### src/rtl/calc_param_obf.sv
// calc_param_obf: key-locked add/multiply/subtract/select unit with ap_ctrl_hs style handshake
module calc_param_obf #(
    parameter int               WIDTH   = 32,
    parameter int               MUL_LAT = 2,
    parameter logic [WIDTH-1:0] THRESH  = WIDTH'(32'hAA55_FEDD),
    parameter int               KEY_W   = 128,
    parameter logic [KEY_W-1:0] KEY_VAL = '1
) (
    input  logic             ap_clk,
    input  logic             ap_rst_n,
    input  logic             ap_start,
    input  logic             ap_continue,
    input  logic [1:0]       op,
    input  logic [WIDTH-1:0] a,
    input  logic [WIDTH-1:0] b,
    input  logic [KEY_W-1:0] locking_key,
    output logic             ap_done,
    output logic             ap_idle,
    output logic             ap_ready,
    output logic [WIDTH-1:0] ap_return
);

    typedef enum logic [2:0] {
        S_IDLE = 3'b001,
        S_CALC = 3'b010,
        S_DONE = 3'b100
    } state_t;

    state_t           r_state;
    state_t           w_next;
    logic [WIDTH-1:0] r_a;
    logic [WIDTH-1:0] r_b;
    logic [1:0]       r_op;
    logic [3:0]       r_cnt;
    logic [WIDTH-1:0] r_ret;

    logic [WIDTH-1:0] w_sum;
    logic [WIDTH-1:0] w_diff;
    logic [WIDTH-1:0] w_prod;
    logic [WIDTH-1:0] w_res;
    logic [WIDTH-1:0] w_mask;
    logic             w_key_ok;
    logic             w_sel;
    logic             w_last;

    assign w_sum    = r_a + r_b;
    assign w_diff   = r_a - r_b;
    assign w_prod   = r_a * r_b;
    assign w_mask   = locking_key[WIDTH-1:0] ^ KEY_VAL[WIDTH-1:0];
    assign w_key_ok = locking_key[KEY_W-1:WIDTH] == KEY_VAL[KEY_W-1:WIDTH];
    // A wrong upper key silently flips the select polarity
    assign w_sel    = ($signed(w_sum) > $signed(THRESH)) ^ ~w_key_ok;
    assign w_res    = (r_op == 2'd0) ? w_sum :
                      (r_op == 2'd1) ? w_prod :
                      (r_op == 2'd2) ? w_diff :
                      (w_sel ? w_prod : w_sum);
    // Add/subtract (op bit 0 clear) finish in one cycle, multiply/select take MUL_LAT
    assign w_last   = ~r_op[0] | (r_cnt == 4'(MUL_LAT - 1));
    assign ap_return = r_ret;

    // State register
    always_ff @(posedge ap_clk or negedge ap_rst_n) begin
        if (!ap_rst_n)
            r_state <= S_IDLE;
        else
            r_state <= w_next;
    end

    // Next-state and handshake outputs, independent of the key
    always_comb begin
        w_next   = r_state;
        ap_idle  = 1'b0;
        ap_ready = 1'b0;
        ap_done  = 1'b0;
        case (r_state)
            S_IDLE: begin
                ap_idle  = 1'b1;
                ap_ready = ap_start;
                w_next   = ap_start ? S_CALC : S_IDLE;
            end
            S_CALC: w_next = w_last ? S_DONE : S_CALC;
            S_DONE: begin
                ap_done = 1'b1;
                w_next  = ap_continue ? S_IDLE : S_DONE;
            end
            default: w_next = S_IDLE;
        endcase
    end

    // Operand capture, latency counter and masked result register
    always_ff @(posedge ap_clk or negedge ap_rst_n) begin
        if (!ap_rst_n) begin
            r_a   <= '0;
            r_b   <= '0;
            r_op  <= '0;
            r_cnt <= '0;
            r_ret <= '0;
        end else begin
            if (r_state == S_IDLE && ap_start) begin
                r_a   <= a;
                r_b   <= b;
                r_op  <= op;
                r_cnt <= '0;
            end
            if (r_state == S_CALC) begin
                r_cnt <= r_cnt + 4'd1;
                if (w_last)
                    r_ret <= w_res ^ w_mask;
            end
        end
    end

endmodule

### config.mk
export PLATFORM = ihp-sg13g2
export DESIGN_NAME = calc_param_obf
export DESIGN_NICKNAME = d
export VERILOG_FILES = /design/src/rtl/calc_param_obf.sv
export SDC_FILE = /design/constraint.sdc
export NUM_CORES = 2
export LEC_CHECK = 0
export BUFFER_PORTS_ARGS = -buffer_cell sg13g2_buf_1
export CAP_MARGIN = 10
export CORE_AREA = 22 22 293 363
export CTS_CLUSTER_DIAMETER = 40
export DETAILED_ROUTE_END_ITERATION = 8
export DIE_AREA = 0 0 315 385
export PLACE_DENSITY = 0.77
export REMOVE_ABC_BUFFERS = 1
export SLEW_MARGIN = 0
export SYNTH_ARGS = -nofsm -noshare
export SYNTH_HDL_FRONTEND = slang
export SYNTH_SLANG_ARGS = --single-unit
### constraint.sdc
create_clock -name ap_clk -period 12.9 [get_ports ap_clk]
set_input_delay 0.645 -clock ap_clk [delete_from_list [all_inputs] [get_ports ap_clk]]
set_output_delay 0.645 -clock ap_clk [all_outputs]
set_load 0.1 [all_outputs]
==> impl_metrics.ini <==
[routing]
firstDrtPassIters = 5
dr.first_iter.drc_count = 2759
post_drt_wl_per_cell_um = 27.6
antenna_left = 0
vias = 32800
drcViolationCount = 0
routed_wl_um = 136000
vias_per_cell = 6.64

[global_route]
grt_pass1_vias = 29600
grt_pass1_wl_um = 203000
grt_max_degree = 17
grt_use_total_pct = 14.2
grt-ovfl-total = 0
grt_antenna_before_repair = 0

[job]
max_cap_viol_count = 0

[synthesis]
synth_cell_types = 36
synth.avg_cell_area_um2 = 11.3
netlist_area_um2 = 54300
synth_area_leaders = xnor2_1, nand2_1, dfrbpq_1
synth_common_cells = nand2_1, xnor2_1, o21ai_1
synth_top_area_share_pct = 20.6
yosys.area.top_type = xnor2_1
ys_seq_area_share_pct = 9.48
synth_seq_cells = 105
synthCells = 4794
ys.flop_type = dfrbpq_1
synth_warnings = 1
synth.most_common_cell = nand2_1

[cts]
numCtsBuffers = 17
clock_tree.root_cell = buf_16
cts.hold.buffers_added = 0
clk_latency_ns = 0.24
post_cts_resize_count = 0
cts_max_path_buffers = 2
htreeDepth = 4
clock-sinks = 105
clk_pin_slew_ns = 0.03
cts_tree = done
cts_setup_buffers = 0

[worst_setup_path]
crit_type = flip-flop to flip-flop
critPathTopFamily = compound AO/OA/AOI/OAI gates
start_kind = flip-flop
crit_path_max_incr_delay_ns = 0.32
crit_slowest_cell = xor2_1
cp_num_buf_inv = 4
cp.required_ns = 13.00
worstPathMaxFanout = 8
path_common_cell = o21ai_1
cp.arrival_ns = 6.11
critPathCaptureType = flip-flop

[die]
rows = 90
initial_core_util_pct = 58.9
dieArea_um2 = 121000
die_h_um = 385
tap_cells = 0
die_x_um = 315
coreArea_um2 = 92100
ios = 233

[placed_design]
hpwl_um = 117000
portBuffers = 232
place_congestion = 0.576
dp_worst_setup_slack_ns = 7.03
placed_area_um2 = 53300

[timing]
drv_fanout = 1
period_needed_ns = 6.00
setup_viol = 0
finalWorstSetupSlack_ns = 6.90
finalCritPeriodShare_pct = 46.5
slew_violations = 0
rsz0062_at_grt = false
tns_ns = 0
skew_ns = 0.0177
hold_violations = 0
fmax_mhz = 167
slew_headroom_pct = 79.6
worst_pin_slew_ns = 0.510

[cells_and_area]
area_growth_syn_to_layout_pct = -0.284
post-route-cell-area_um2 = 54100
diodes = 0
layout-drive-gt1-share_pct = 0.748
final_net_count = 5138

[run_status]
status = complete, but fails checks
violations = fanout limit

[hold_path]
hp-class = flip-flop to flip-flop
-- path summary, 6_finish.rpt --
| kind | from | slack, ns | endpoint | cells past startpoint |
|---|---|---|---|---|
| hold / removal | ap_return[24]$_DFFE_PN0P_ | 0.28 | ap_return[24]$_DFFE_PN0P_ | 2 |
| hold reg to reg | ap_return[24]$_DFFE_PN0P_ | 0.28 | ap_return[24]$_DFFE_PN0P_ | 2 |
| max in group asynchronous | ap_rst_n | 10.95 | ap_return[16]$_DFFE_PN0P_ | 6 |
| min in group asynchronous | ap_rst_n | 0.70 | r_a[2]$_DFFE_PN0P_ | 1 |
| setup / recovery | r_b[3]$_DFFE_PN0P_ | 6.90 | ap_return[31]$_DFFE_PN0P_ | 32 |
| setup reg to reg | r_b[3]$_DFFE_PN0P_ | 6.90 | ap_return[31]$_DFFE_PN0P_ | 32 |
-- layer usage --
layer | global-route usage, % | vias up | routed length, um
Metal1 | - | 16100 | -
Metal2 | 35.8 | 14900 | 65300
Metal3 | 21.5 | 1745 | 56600
Metal4 | 1.09 | 22 | 14200
Metal5 | 0.0227 | - | 239
-- layout make-up --
type | count | area (um^2)
clock inverter | 7 | 38.1
clock buffer | 17 | 771
fill | 5445 | 38000
inverter | 106 | 577
sequential | 105 | 5140
multi-input combinational | 4148 | 43500
timing repair buffer | 562 | 4080
-- placed cells by master, fill, tap and decap left out, drive strengths merged --
cell type  netlist  final
mux2           106    106
nand3           70     70
or3             20     20
nor4            25     25
nor2b           55     55
or2            125    125
nor2           373    373
xnor2          769    769
or4              7      7
buf            435    579
nand2b          91     91
and3            27     27
nor3            74     74
inv            106    113
a21oi          283    283
a22oi           99     99
and2           136    136
xor2           274    274
a221oi          55     55
nand3b          15     15
a21o            93     93
nand2          858    858
and4            13     13
nand4           99     99
dfrbpq         105    105
o21ai          481    481
-- worst min-delay path, cell delays in order, from the launching register on --
cell and delay (ns):
dfrbpq_1 0.17, nand2_1 0.04, o21ai_1 0.04
-- sequential cells by signal, summed over array words and instances (netlist names) --
name       count
ap_return     32
r_a           32
r_b           32
r_cnt          4
r_op           2
r_state        3
-- per-stage QoR --
step | cells | hold WS (ns) | utilization [%]
floorplan | 4359 | 0.278 | -
global placement | 4921 | 0.269 | 57.9
detailed placement | 4921 | 0.274 | 57.9
CTS | 4945 | 0.282 | 58.8
global route | 4945 | 0.294 | 58.8
finish | 4945 | 0.279 | 58.8
-- cell families (layout without fill, tap and decap cells) --
group | after synthesis | count (layout) | share of synthesized area (%)
AOI/OAI and AO/OA | 1011 | 1011 | 18.5
xor gates and xnor gates | 1043 | 1043 | 27.9
buffers and inverters | 541 | 692 | 10.4
DFF | 105 | 105 | 9.48
muxes | 106 | 106 | 3.55
and+or+nand+nor | 1988 | 1988 | 30.3
Power is left out: the tool's default activity adds up to more than one toggle a clock period on the data nets, which glitch-free logic cannot reach.
